<file path="src/rtl/rx_data_sampler.sv">
// UART receive oversampling front end: tracks the tick position within each bit,
// takes three mid-bit samples and presents one majority-voted bit per bit period.
module rx_data_sampler #(
  parameter int PRESCALE_W = 6,
  parameter int BIT_CNT_W  = 4
) (
  input  logic                  clk_based_on_prescale,
  input  logic                  asy_reset,
  input  logic                  rx_in,
  input  logic [PRESCALE_W-1:0] prescale,
  input  logic                  sampler_enable,
  output logic                  sampled_data,
  output logic                  sampled_data_valid,
  output logic [PRESCALE_W-1:0] edge_cnt,
  output logic [BIT_CNT_W-1:0]  bit_cnt
);

  logic [PRESCALE_W-1:0] ratio;
  logic [PRESCALE_W-1:0] half;
  logic [PRESCALE_W-1:0] last_tick;
  logic [PRESCALE_W-1:0] sample0_tick;
  logic [PRESCALE_W-1:0] sample1_tick;
  logic [PRESCALE_W-1:0] sample2_tick;
  logic [PRESCALE_W-1:0] vote_tick;
  logic                  s0, s1, s2;
  logic                  vote;

  // Unsupported ratios fall back to 8 so a bad setting can never stall the counter.
  always_comb begin
    ratio = PRESCALE_W'(8);
    case (prescale)
      PRESCALE_W'(8), PRESCALE_W'(16), PRESCALE_W'(32): ratio = prescale;
      default:                                          ratio = PRESCALE_W'(8);
    endcase
  end

  always_comb begin
    half         = ratio >> 1;
    last_tick    = ratio - PRESCALE_W'(1);
    sample0_tick = half - PRESCALE_W'(1);
    sample1_tick = half;
    sample2_tick = half + PRESCALE_W'(1);
    vote_tick    = half + PRESCALE_W'(2);
    vote         = (s0 & s1) | (s0 & s2) | (s1 & s2);
  end

  // Using >= for the wrap lets a stale count left by a mid-frame ratio change recover.
  always_ff @(posedge clk_based_on_prescale or negedge asy_reset) begin
    if (!asy_reset) begin
      edge_cnt           <= '0;
      bit_cnt            <= '0;
      sampled_data       <= 1'b1;
      sampled_data_valid <= 1'b0;
      s0                 <= 1'b1;
      s1                 <= 1'b1;
      s2                 <= 1'b1;
    end else if (!sampler_enable) begin
      edge_cnt           <= '0;
      bit_cnt            <= '0;
      sampled_data_valid <= 1'b0;
      s0                 <= 1'b1;
      s1                 <= 1'b1;
      s2                 <= 1'b1;
    end else begin
      if (edge_cnt >= last_tick) begin
        edge_cnt <= '0;
        if (bit_cnt != {BIT_CNT_W{1'b1}}) begin
          bit_cnt <= bit_cnt + BIT_CNT_W'(1);
        end
      end else begin
        edge_cnt <= edge_cnt + PRESCALE_W'(1);
      end

      if (edge_cnt == sample0_tick) s0 <= rx_in;
      if (edge_cnt == sample1_tick) s1 <= rx_in;
      if (edge_cnt == sample2_tick) s2 <= rx_in;

      sampled_data_valid <= 1'b0;
      if (edge_cnt == vote_tick) begin
        sampled_data       <= vote;
        sampled_data_valid <= 1'b1;
      end
    end
  end

endmodule

</file>
<file path="config.mk">
export PLATFORM = asap7
export DESIGN_NAME = rx_data_sampler
export DESIGN_NICKNAME = d
export VERILOG_FILES = /design/src/rtl/rx_data_sampler.sv
export SDC_FILE = /design/constraint.sdc
export NUM_CORES = 1
export LEC_CHECK = 0
export ABC_CLOCK_PERIOD_IN_PS = 400
export BUFFER_PORTS_ARGS = -buffer_cell BUFx2_ASAP7_75t_R
export CAP_MARGIN = 10
export CORE_ASPECT_RATIO = 0.7
export CORE_MARGIN = 1
export CORE_UTILIZATION = 55
export CORNER = BC
export DETAILED_ROUTE_END_ITERATION = 6
export HOLD_SLACK_MARGIN = 5.0
export PLACE_DENSITY = 0.89
export SYNTH_ARGS = -nofsm -noshare
export SYNTH_HDL_FRONTEND = slang
export SYNTH_SLANG_ARGS = --single-unit
export TNS_END_PERCENT = 50
</file>
<file path="constraint.sdc">
# times in ps, capacitances in fF
create_clock -name clk_based_on_prescale -period 400 [get_ports clk_based_on_prescale]
set_input_delay 20 -clock clk_based_on_prescale [delete_from_list [all_inputs] [get_ports clk_based_on_prescale]]
set_output_delay 20 -clock clk_based_on_prescale [all_outputs]
set_load 1 [all_outputs]
</file>
==> qor.yml, run 1 <==
cts:
  ctsHoldBuffers: 5
  htreeDepth: 1
  clkSinkCount: 14
  clk_pin_slew_ps: 19
  numCtsBuffers: 3
  clk_path_buf_depth: 2
  cts_tree: "done"
  root_buffer: "BUFx2"
  cts_setup_buffers: 0
  clk_latency_ps: 32
  cts_resized: 0
worst_setup_path:
  path_cells: "INVx2 -> OR5x1 -> NOR2x2 -> OA211x2 -> AO211x2"
  cp_data_required_time_ps: 419
  rr_endpoint: "s1"
  cpLargestDelayFamily: "flip-flops"
  max_stage_delay_ps: 62
  reg2reg_depth: 5
  worst-path-buf-inv: 1
  cp-start-kind: "flop"
  end_kind: "flop"
  ff2ff_setup_slack_ps: 212
  cp.arrival_ps: 208
  cp_max_fo: 6
  rr_startpoint: "edge_cnt[3]"
  crit_type: "flop to flop"
  crit_cells: 5
  critPathSlowestCell: "DFFASRHQNx1"
layout:
  nNetsFinal: 152
  layout-drive-gt1-share_pct: 45.4
  nFillCells: 133
  area_growth_syn_to_layout_pct: 23.3
  multi_input_area_sq_um: 8.28
  seq_area_sq_um: 5.31
  n_antenna_cell: 0
power_and_ir_drop:
  p_leak_nw: 9.67
  ir_drop_uv: 1150
  p_per_area_mw_per_mm2: 5560
global_routing:
  grt_pass1_vias: 1048
  grt_max_degree: 11
  grt_pass1_wl_um: 469
  gr-total-overflow: 0
  grt.total_usage_pct: 7.05
sta:
  fmax_mhz: 5310
  hold_viol: 0
  finClkSkew_ps: 2.13
  rsz0062_at_grt: "no"
  setup_viol: 0
  min_period_ps: 188
  fin_crit_sh_pct: 47.1
  fin_tns_setup_ps: 0
  setup_slack_ps: 212
  slew_headroom_pct: 80.4
  worstMarginPinSlew_ps: 62.8
  slew_viol_final: 0
logic_synthesis:
  yosysWarnings: 1
  synthAdderAreaFrac_pct: 0.896
  synth_comb_area_leader: "compound AO/OA/AOI/OAI gates"
  synthTopCellsByCount: "DFFASRHQNx1, INVx1, AND2x2, AND3x1"
  syn-cell-area_sq_um: 14.7
  synth_top_area_share_pct: 36.2
  ys.flop_type: "DFFASRHQNx1"
  synth-seq-cells: 14
  synth_top_area_cell: "DFFASRHQNx1"
  synth-simple-area-share_pct: 24.2
  netlist_instances: 102
  synth_compound_area_share_pct: 26.0
  ys_types: 33
  yosys-top-cells-area: "DFFASRHQNx1, XNOR2x2, AO211x2"
  avgSynthCellArea_sq_um: 0.144
  synth_xor_area_share_pct: 5.47
  async_reset_ff_share_pct: 100
  synth_seq_area_share_pct: 36.2
detailed_routing:
  wl_per_cell_um: 1.60
  dr.pass1.iters: 2
  via_per_inst: 6.25
  dr_wl_m3_um: 131
  drc: 0
  dr.max_layer_used: "M5"
  totalWireLength_um: 273
  m4_length_um: 27
  vias: 1068
  drtIter0Drc: 24
  m2Wirelength_um: 100
  drtAntennaViolNets: 0
min_path:
  whs_path_depth: 3
  hold_class: "input pin to flop"
  hold_path_end: "bit_cnt[1]"
  holdCritStartpoint: "sampler_enable"
place:
  port_buffers: 20
  dp_worst_setup_slack_ps: 213
  dp_hpwl_um: 221
  gp_congestion: 0.483
floorplanning:
  row_count: 15
  ios: 22
  die_y_um: 6.32
  core_area_sq_um: 24.7
  floorplan.initialDensity_pct: 59.3
  dieArea_sq_um: 51.6
  die_w_um: 8.17
status:
  status: "finished, final reports clean"
flow_run:
  maxCapViolCount: 0
==> flip-flops by register name, summed over array words and instances (netlist names) <==
| name | count |
|---|---|
| bit_cnt | 4 |
| sampled_data | 1 |
| s2 | 1 |
| s1 | 1 |
| edge_cnt | 5 |
| s0 | 1 |
| sampled_data_valid | 1 |
==> cell usage in the layout, fill, tap and decap left out, types with 2 or more instances in the layout <==
| cell type | instances |
|---|---|
| AO211x2 | 3 |
| OAI21x1 | 4 |
| OR3x1 | 2 |
| NOR2x2 | 2 |
| OA211x2 | 5 |
| XNOR2x2 | 5 |
| BUFx2 | 28 |
| NOR2x1 | 5 |
| OA21x2 | 2 |
| INVx1 | 14 |
| OA31x2 | 3 |
| AND3x1 | 6 |
| AO21x1 | 3 |
| TIEHIx1 | 14 |
| AOI211x1 | 2 |
| AND2x2 | 6 |
| NAND2x1 | 5 |
| DFFASRHQNx1 | 14 |
| AO31x2 | 2 |
| INVx2 | 2 |
| AND4x1 | 2 |
==> report_power, final <==
part	internal (mW)	switching, mW	leakage [nW]
combinational	0.00993	0.0122	7.83
sequential	0.0374	0.00225	1.55
clock	0.0213	0.0175	0.283
==> tightest hold or removal path: stages <==
cell and delay (ps):
BUFx2 10, BUFx2 17, AND3x1 13
==> per-stage QoR <==
step	hold WS [ps]	util [%]	instances	instance area (sq um)	total power, mW
CTS	15.5	73.1	171	18.1	0.101
floorplan	-5.79	-	115	15.2	0.0553
global placement	25.1	70.0	162	17.3	0.0611
global route	15.4	73.1	171	18.1	0.103
finish	15.1	73.1	171	18.1	0.101
detailed placement	25.3	70.0	162	17.3	0.0615
==> layout make-up <==
class                      instances  share of cell area (%)
clock buffer                       4                    2.18
inverter                          16                    4.04
multi-input combinational         67                    45.8
sequential                        14                    29.4
tap                               30                    4.84
tie                               15                    3.63
timing repair buffer              25                    10.1
==> how the worst max path moves through the flow <==
stage / from / end / slack, ps
finish: edge_cnt[3] / s1 / 212
global route: edge_cnt[3] / s1 / 206
CTS: edge_cnt[2] / s1 / 212
detailed placement: prescale[3] / s1 / 213
global placement: prescale[3] / s1 / 216
floorplan: edge_cnt[2] / s1 / 224
==> metal layers <==
| metal | up-vias | global-route usage (%) |
|---|---|---|
| M1 | 412 | - |
| M2 | 566 | 15.4 |
| M3 | 71 | 14.0 |
| M4 | 19 | 2.80 |
| M5 | 0 | 2.43 |
| M6 | 0 | 0 |
| M7 | - | 0 |
==> cells by family (layout without fill, tap and decap cells) <==
| family | after synthesis | in the layout |
|---|---|---|
| XOR/XNOR | 5 | 5 |
| other | 2 | 15 |
| AND/OR/NAND/NOR | 36 | 36 |
| buffers and inverters | 19 | 45 |
| adder cells (fa/ha/maj) | 1 | 1 |
| AO/OA/AOI/OAI | 25 | 25 |
| flip-flops | 14 | 14 |
Note: power is estimated with default switching activity, not from simulation.
==> run 2: changes to the inputs <==
--- a/config.mk
+++ b/config.mk
@@ -5,16 +5,17 @@
 export SDC_FILE = /design/constraint.sdc
 export NUM_CORES = 1
 export LEC_CHECK = 0
-export ABC_CLOCK_PERIOD_IN_PS = 400
+export ABC_AREA = 1
+export ABC_CLOCK_PERIOD_IN_PS = 170
 export BUFFER_PORTS_ARGS = -buffer_cell BUFx2_ASAP7_75t_R
 export CAP_MARGIN = 10
 export CORE_ASPECT_RATIO = 0.7
 export CORE_MARGIN = 1
-export CORE_UTILIZATION = 55
+export CORE_UTILIZATION = 50
 export CORNER = BC
 export DETAILED_ROUTE_END_ITERATION = 6
 export HOLD_SLACK_MARGIN = 5.0
-export PLACE_DENSITY = 0.89
+export PLACE_DENSITY = 0.86
 export SYNTH_ARGS = -nofsm -noshare
 export SYNTH_HDL_FRONTEND = slang
 export SYNTH_SLANG_ARGS = --single-unit
==> constraint.sdc (replaced) <==
# times in ps, capacitances in fF
create_clock -name clk_based_on_prescale -period 170 [get_ports clk_based_on_prescale]
set_input_delay 8.5 -clock clk_based_on_prescale [delete_from_list [all_inputs] [get_ports clk_based_on_prescale]]
set_output_delay 8.5 -clock clk_based_on_prescale [all_outputs]
set_load 1 [all_outputs]
==> qor.yml, run 2 <==
logic_synthesis:
  synth_top_area_share_pct: 35.4
  yosysMostFrequentCell: "INVx1"
  yosys-top-cells-area: "DFFASRHQNx1, AOI21x1, OAI21x1"
  synth_seq_area_share_pct: 35.4
  syn-cell-area_sq_um: 15.0
  netlist_instances: 114
  ys.flop_type: "DFFASRHQNx1"
  synth-seq-cells: 14
  synth_top_area_cell: "DFFASRHQNx1"
  avgSynthCellArea_sq_um: 0.131
  yosysWarnings: 1
  async_reset_ff_share_pct: 100
  ys_types: 27
  synthTopCellsByCount: "INVx1, DFFASRHQNx1, AND2x2, NAND2x1"
power_and_ir_drop:
  p_leak_nw: 11.6
  p_per_area_mw_per_mm2: 14700
  ir_drop_uv: 3040
  power_mw: 0.293
detailed_routing:
  totalWireLength_um: 272
  vias: 1116
  dr_wl_m3_um: 142
  wl_per_cell_um: 1.35
  drtAntennaViolNets: 0
  drtIter0Drc: 18
  via_per_inst: 5.55
  m2Wirelength_um: 86
  m4_length_um: 31
  drc: 0
  dr.pass1.iters: 4
sta:
  slew_headroom_pct: 84.4
  hold_slack_ps: 11.9
  rsz0062_at_grt: "yes"
  hold_viol: 0
  finClkSkew_ps: 2.26
  setup_viol: 0
  fin_crit_sh_pct: 99.2
  min_period_ps: 169
  fin_tns_setup_ps: 0
  worstMarginPinSlew_ps: 49.9
  slew_viol_final: 0
  fmax_mhz: 5930
cts:
  clkSinkCount: 14
  clk_pin_slew_ps: 19
  cts_tree: "done"
  clk_path_buf_depth: 2
  clk_latency_ps: 32
  numCtsBuffers: 3
  htreeDepth: 1
  root_buffer: "BUFx2"
layout:
  final_cell_mix: "BUFx2, INVx1, DFFASRHQNx1, TIEHIx1, BUFx3"
  top_register: "edge_cnt"
  largest_reg_flops: 5
  utilization_pct: 71.1
  n_antenna_cell: 0
  top_regs: "edge_cnt (5), bit_cnt (4)"
  nNetsFinal: 180
  layout-drive-gt1-share_pct: 43.8
  fin_cells: 201
  layout_commonest_cell: "BUFx2"
  area_growth_syn_to_layout_pct: 32.9
global_routing:
  gr-total-overflow: 0
  grt_max_degree: 15
  grt_pass1_wl_um: 463
  grt_pass1_vias: 1091
  grt.total_usage_pct: 6.81
flow_run:
  maxCapViolCount: 0
worst_setup_path:
  crit_type: "flop to flop"
  cp.arrival_ps: 188
  cp_common_cell: "AOI21x1"
  cp-start-kind: "flop"
  cpLargestDelayFamily: "simple AND/OR/NAND/NOR gates"
  cp_data_required_time_ps: 190
  end_kind: "flop"
  max_stage_delay_ps: 52
  critPathSlowestCell: "DFFASRHQNx1"
  cp_max_fo: 4
  path_cells: "NOR2x2 -> NAND2x1 -> AND2x2 -> AOI21x1 -> AOI21x1 -> BUFx3 -> AND3x1"
  worst-path-buf-inv: 1
place:
  dp_hpwl_um: 220
  gp_congestion: 0.490
  port_buffers: 20
  placed_cells: 186
floorplanning:
  core_area_sq_um: 28.0
  die_y_um: 6.58
  floorplan.initialDensity_pct: 53.5
  row_count: 16
  ios: 22
  die_w_um: 8.54
  dieArea_sq_um: 56.2
min_path:
  hold_class: "input pin to flop"
status:
  status: "finished, final reports clean"
-- run 2: cell count changes in the layout (fill, tap and decap cells not counted), moves of 4 or more --
| cell | previous run | this run |
|---|---|---|
| OAI21x1 | 4 | 8 |
| INVx1 | 14 | 20 |
| BUFx3 | 0 | 12 |
| OA211x2 | 5 | 0 |
| AOI21x1 | 1 | 8 |
| XOR2x2 | 0 | 4 |
| NOR2x2 | 2 | 6 |
| XNOR2x2 | 5 | 0 |
-- run 2: final cells by class --
class / count / area (sq um)
multi-input combinational: 72 / 8.31
fill: 147 / 8.08
sequential: 14 / 5.31
timing repair buffer: 41 / 3.24
inverter: 23 / 1.08
tap: 32 / 0.933
tie: 15 / 0.656
clock buffer: 4 / 0.394
-- run 2: per-stage QoR --
step	setup WS (ps)	cell area, sq um
after global routing	-3.96	19.9
after floorplan	-2.10	15.6
final	1.30	19.9
after detailed placement	-3.90	18.5
after CTS	0.410	19.7
after global placement	0.798	18.5
-- run 2: per-layer routing --
metal	global-route usage [%]	part of all wire [%]	vias up
M1	-	-	438
M2	13.6	32	584
M3	14.5	52	72
M4	3.00	11	22
M5	2.00	4.0	0
M6	0	0	0
M7	0	0	-
-- run 2: repair_timing --
action                     in CTS  in global routing
setup endpoints to repair       7                  9
hold endpoints to repair       18                  0
pin swaps                       2                  6
hold buffers                    8                  0
setup buffers                   2                  1
resized for setup               1                  3
-- run 2: power breakdown --
| part | switching [mW] | total, mW | internal, mW |
|---|---|---|---|
| sequential | 0.00832 | 0.108 | 0.0996 |
| combinational | 0.0505 | 0.0943 | 0.0439 |
| clock | 0.0409 | 0.0910 | 0.0501 |
-- run 2: worst paths after layout --
kind	startpoint	to	slack, ps	cells past startpoint
worst max-delay path	edge_cnt[0]	edge_cnt[1]	1	7
worst min-delay path	sampler_enable	bit_cnt[0]	12	4
worst max register to register	edge_cnt[0]	edge_cnt[1]	1	7
worst min register to register	sampled_data	sampled_data	39	1
max in group asynchronous	asy_reset	s0	127	4
min in group asynchronous	asy_reset	bit_cnt[1]	14	4
-- run 2: logic make-up after synthesis --
| kind of cell | Yosys count | synth area share (%) |
|---|---|---|
| and+or+nand+nor | 46 | 33.4 |
| other | 2 | 0.584 |
| DFF | 14 | 35.4 |
| AOI/OAI and AO/OA | 19 | 14.2 |
| xor gates and xnor gates | 6 | 6.61 |
| adders and majority gates | 1 | 0.875 |
| buffers and inverters | 26 | 8.95 |
-- run 2: worst min-delay path: stages --
cell and delay [ps]:
BUFx2 10, BUFx2 19, NAND2x1 13, OAI21x1 6
==> run 3: changes to the inputs <==
--- a/config.mk
+++ b/config.mk
@@ -6,16 +6,15 @@
 export NUM_CORES = 1
 export LEC_CHECK = 0
 export ABC_AREA = 1
-export ABC_CLOCK_PERIOD_IN_PS = 170
+export ABC_CLOCK_PERIOD_IN_PS = 210
 export BUFFER_PORTS_ARGS = -buffer_cell BUFx2_ASAP7_75t_R
 export CAP_MARGIN = 10
-export CORE_ASPECT_RATIO = 0.7
 export CORE_MARGIN = 1
-export CORE_UTILIZATION = 50
+export CORE_UTILIZATION = 55
 export CORNER = BC
 export DETAILED_ROUTE_END_ITERATION = 6
 export HOLD_SLACK_MARGIN = 5.0
-export PLACE_DENSITY = 0.86
+export PLACE_DENSITY = 0.89
 export SYNTH_ARGS = -nofsm -noshare
 export SYNTH_HDL_FRONTEND = slang
 export SYNTH_SLANG_ARGS = --single-unit
==> constraint.sdc (replaced) <==
# times in ps, capacitances in fF
create_clock -name clk_based_on_prescale -period 210 [get_ports clk_based_on_prescale]
set_input_delay 10.5 -clock clk_based_on_prescale [delete_from_list [all_inputs] [get_ports clk_based_on_prescale]]
set_output_delay 10.5 -clock clk_based_on_prescale [all_outputs]
set_load 1 [all_outputs]
==> qor.yml, run 3 (same netlist as run 2, synthesis figures left out) <==
status:
  status: "finished, final reports clean"
detailed_routing:
  dr.pass1.iters: 3
  drtIter0Drc: 1
  dr_wl_m3_um: 130
  m2Wirelength_um: 85
  drc: 0
  m4_length_um: 23
  drtAntennaViolNets: 0
  wl_per_cell_um: 1.31
  via_per_inst: 5.23
  vias: 1004
  totalWireLength_um: 252
floorplanning:
  core_area_sq_um: 26.6
  floorplan.initialDensity_pct: 56.4
  row_count: 19
  dieArea_sq_um: 52.1
  die_y_um: 7.22
  die_w_um: 7.22
  ios: 22
layout:
  utilization_pct: 69.8
  n_antenna_cell: 0
  nNetsFinal: 166
  layout_commonest_cell: "BUFx2"
  largest_reg_flops: 5
  top_regs: "edge_cnt (5), bit_cnt (4)"
  multi_input_area_sq_um: 8.25
  layout-drive-gt1-share_pct: 37.0
  final_cell_mix: "BUFx2, INVx1, DFFASRHQNx1, TIEHIx1"
  top_register: "edge_cnt"
  area_growth_syn_to_layout_pct: 23.8
  seq_area_sq_um: 5.31
  nFillCells: 151
cts:
  numCtsBuffers: 3
  clkSinkCount: 14
  cts_resized: 0
  root_buffer: "BUFx2"
  clk_path_buf_depth: 2
  htreeDepth: 1
  cts_setup_buffers: 0
  clk_latency_ps: 31
  clk_pin_slew_ps: 17
  cts_tree: "done"
sta:
  worstMarginPinSlew_ps: 62.5
  slew_viol_final: 0
  fmax_mhz: 5320
  fin_tns_setup_ps: 0
  hold_slack_ps: 5.21
  min_period_ps: 188
  fin_crit_sh_pct: 89.5
  hold_viol: 0
  setup_slack_ps: 22.1
  rsz0062_at_grt: "no"
  finClkSkew_ps: 1.73
  slew_headroom_pct: 80.5
  setup_viol: 0
worst_setup_path:
  worst-path-buf-inv: 1
  rr_startpoint: "edge_cnt[2]"
  cp-start-kind: "flop"
  max_stage_delay_ps: 55
  cp.arrival_ps: 206
  end_kind: "flop"
  reg2reg_depth: 7
  cp_data_required_time_ps: 228
  rr_endpoint: "bit_cnt[2]"
  path_cells: "INVx2 -> NAND2x1 -> AND2x2 -> AOI21x1 -> AOI21x1 -> OR2x6 -> OAI21x1"
  cp_max_fo: 10
  crit_type: "flop to flop"
  ff2ff_setup_slack_ps: 22
  crit_cells: 7
  cpLargestDelayFamily: "simple AND/OR/NAND/NOR gates"
  cp_common_cell: "AOI21x1"
  critPathSlowestCell: "DFFASRHQNx1"
place:
  dp_worst_setup_slack_ps: 26.4
  gp_congestion: 0.497
  port_buffers: 20
  dp_hpwl_um: 213
global_routing:
  grt.total_usage_pct: 6.77
  gr-total-overflow: 0
  grt_max_degree: 15
  grt_pass1_wl_um: 437
  grt_pass1_vias: 1030
power_and_ir_drop:
  p_per_area_mw_per_mm2: 11100
  ir_drop_uv: 4080
  power_mw: 0.205
  p_leak_nw: 9.98
flow_run:
  maxCapViolCount: 0
min_path:
  hold_class: "input pin to async pin"
## run 3: cell types whose count changed in the layout (fill, tap and decap cells not counted), sizes merged
cell / previous run / this run
BUF: 45 / 30
## run 3: report_power, final
part | switching [mW] | leakage, nW | internal [mW] | total (mW)
clock network | 0.0306 | 0.130 | 0.0194 | 0.0500
registers | 0.00784 | 1.56 | 0.0808 | 0.0886
logic | 0.0376 | 8.29 | 0.0291 | 0.0667
## run 3: per-stage QoR
stage / cell area [sq um] / std cells
floorplan: 15.6 / 127
global placement: 17.9 / 183
detailed placement: 17.9 / 183
CTS: 18.6 / 192
global route: 18.6 / 192
finish: 18.6 / 192
## run 3: final cells by class
| class | count | area share [%] |
|---|---|---|
| multi-input cells | 72 | 44.5 |
| flip-flops and latches | 14 | 28.6 |
| repair buffers | 27 | 10.7 |
| well taps | 38 | 5.97 |
| inverters | 23 | 5.58 |
| tie cells | 15 | 3.53 |
| clock buffers | 3 | 1.18 |
## run 3: layer usage
| layer | part of all wire [%] | global-route usage (%) |
|---|---|---|
| M2 | 34 | 13.3 |
| M3 | 52 | 14.4 |
| M4 | 9.1 | 2.38 |
| M5 | 4.8 | 2.93 |
| M6 | 0 | 0 |
| M7 | 0 | 0 |
## run 3: worst max path at each step
stage | end | startpoint | slack, ps
5_1_grt | bit_cnt[2] | edge_cnt[2] | 17
3_5_place_dp | bit_cnt[2] | edge_cnt[2] | 26
6_report | bit_cnt[2] | edge_cnt[2] | 22
3_3_place_gp | bit_cnt[0] | edge_cnt[2] | 32
4_1_cts | bit_cnt[2] | edge_cnt[2] | 23
2_1_floorplan | bit_cnt[0] | edge_cnt[0] | 36
## run 3: repair_timing
action                                  CTS  global route
endpoints found under the setup margin    0             0
hold endpoints to repair                 17             0
hold buffers                              6             0
## run 3: tightest hold or removal path: cells and delay by family
kind | cells | cell delay, ps
buffers and inverters | 3 | 48
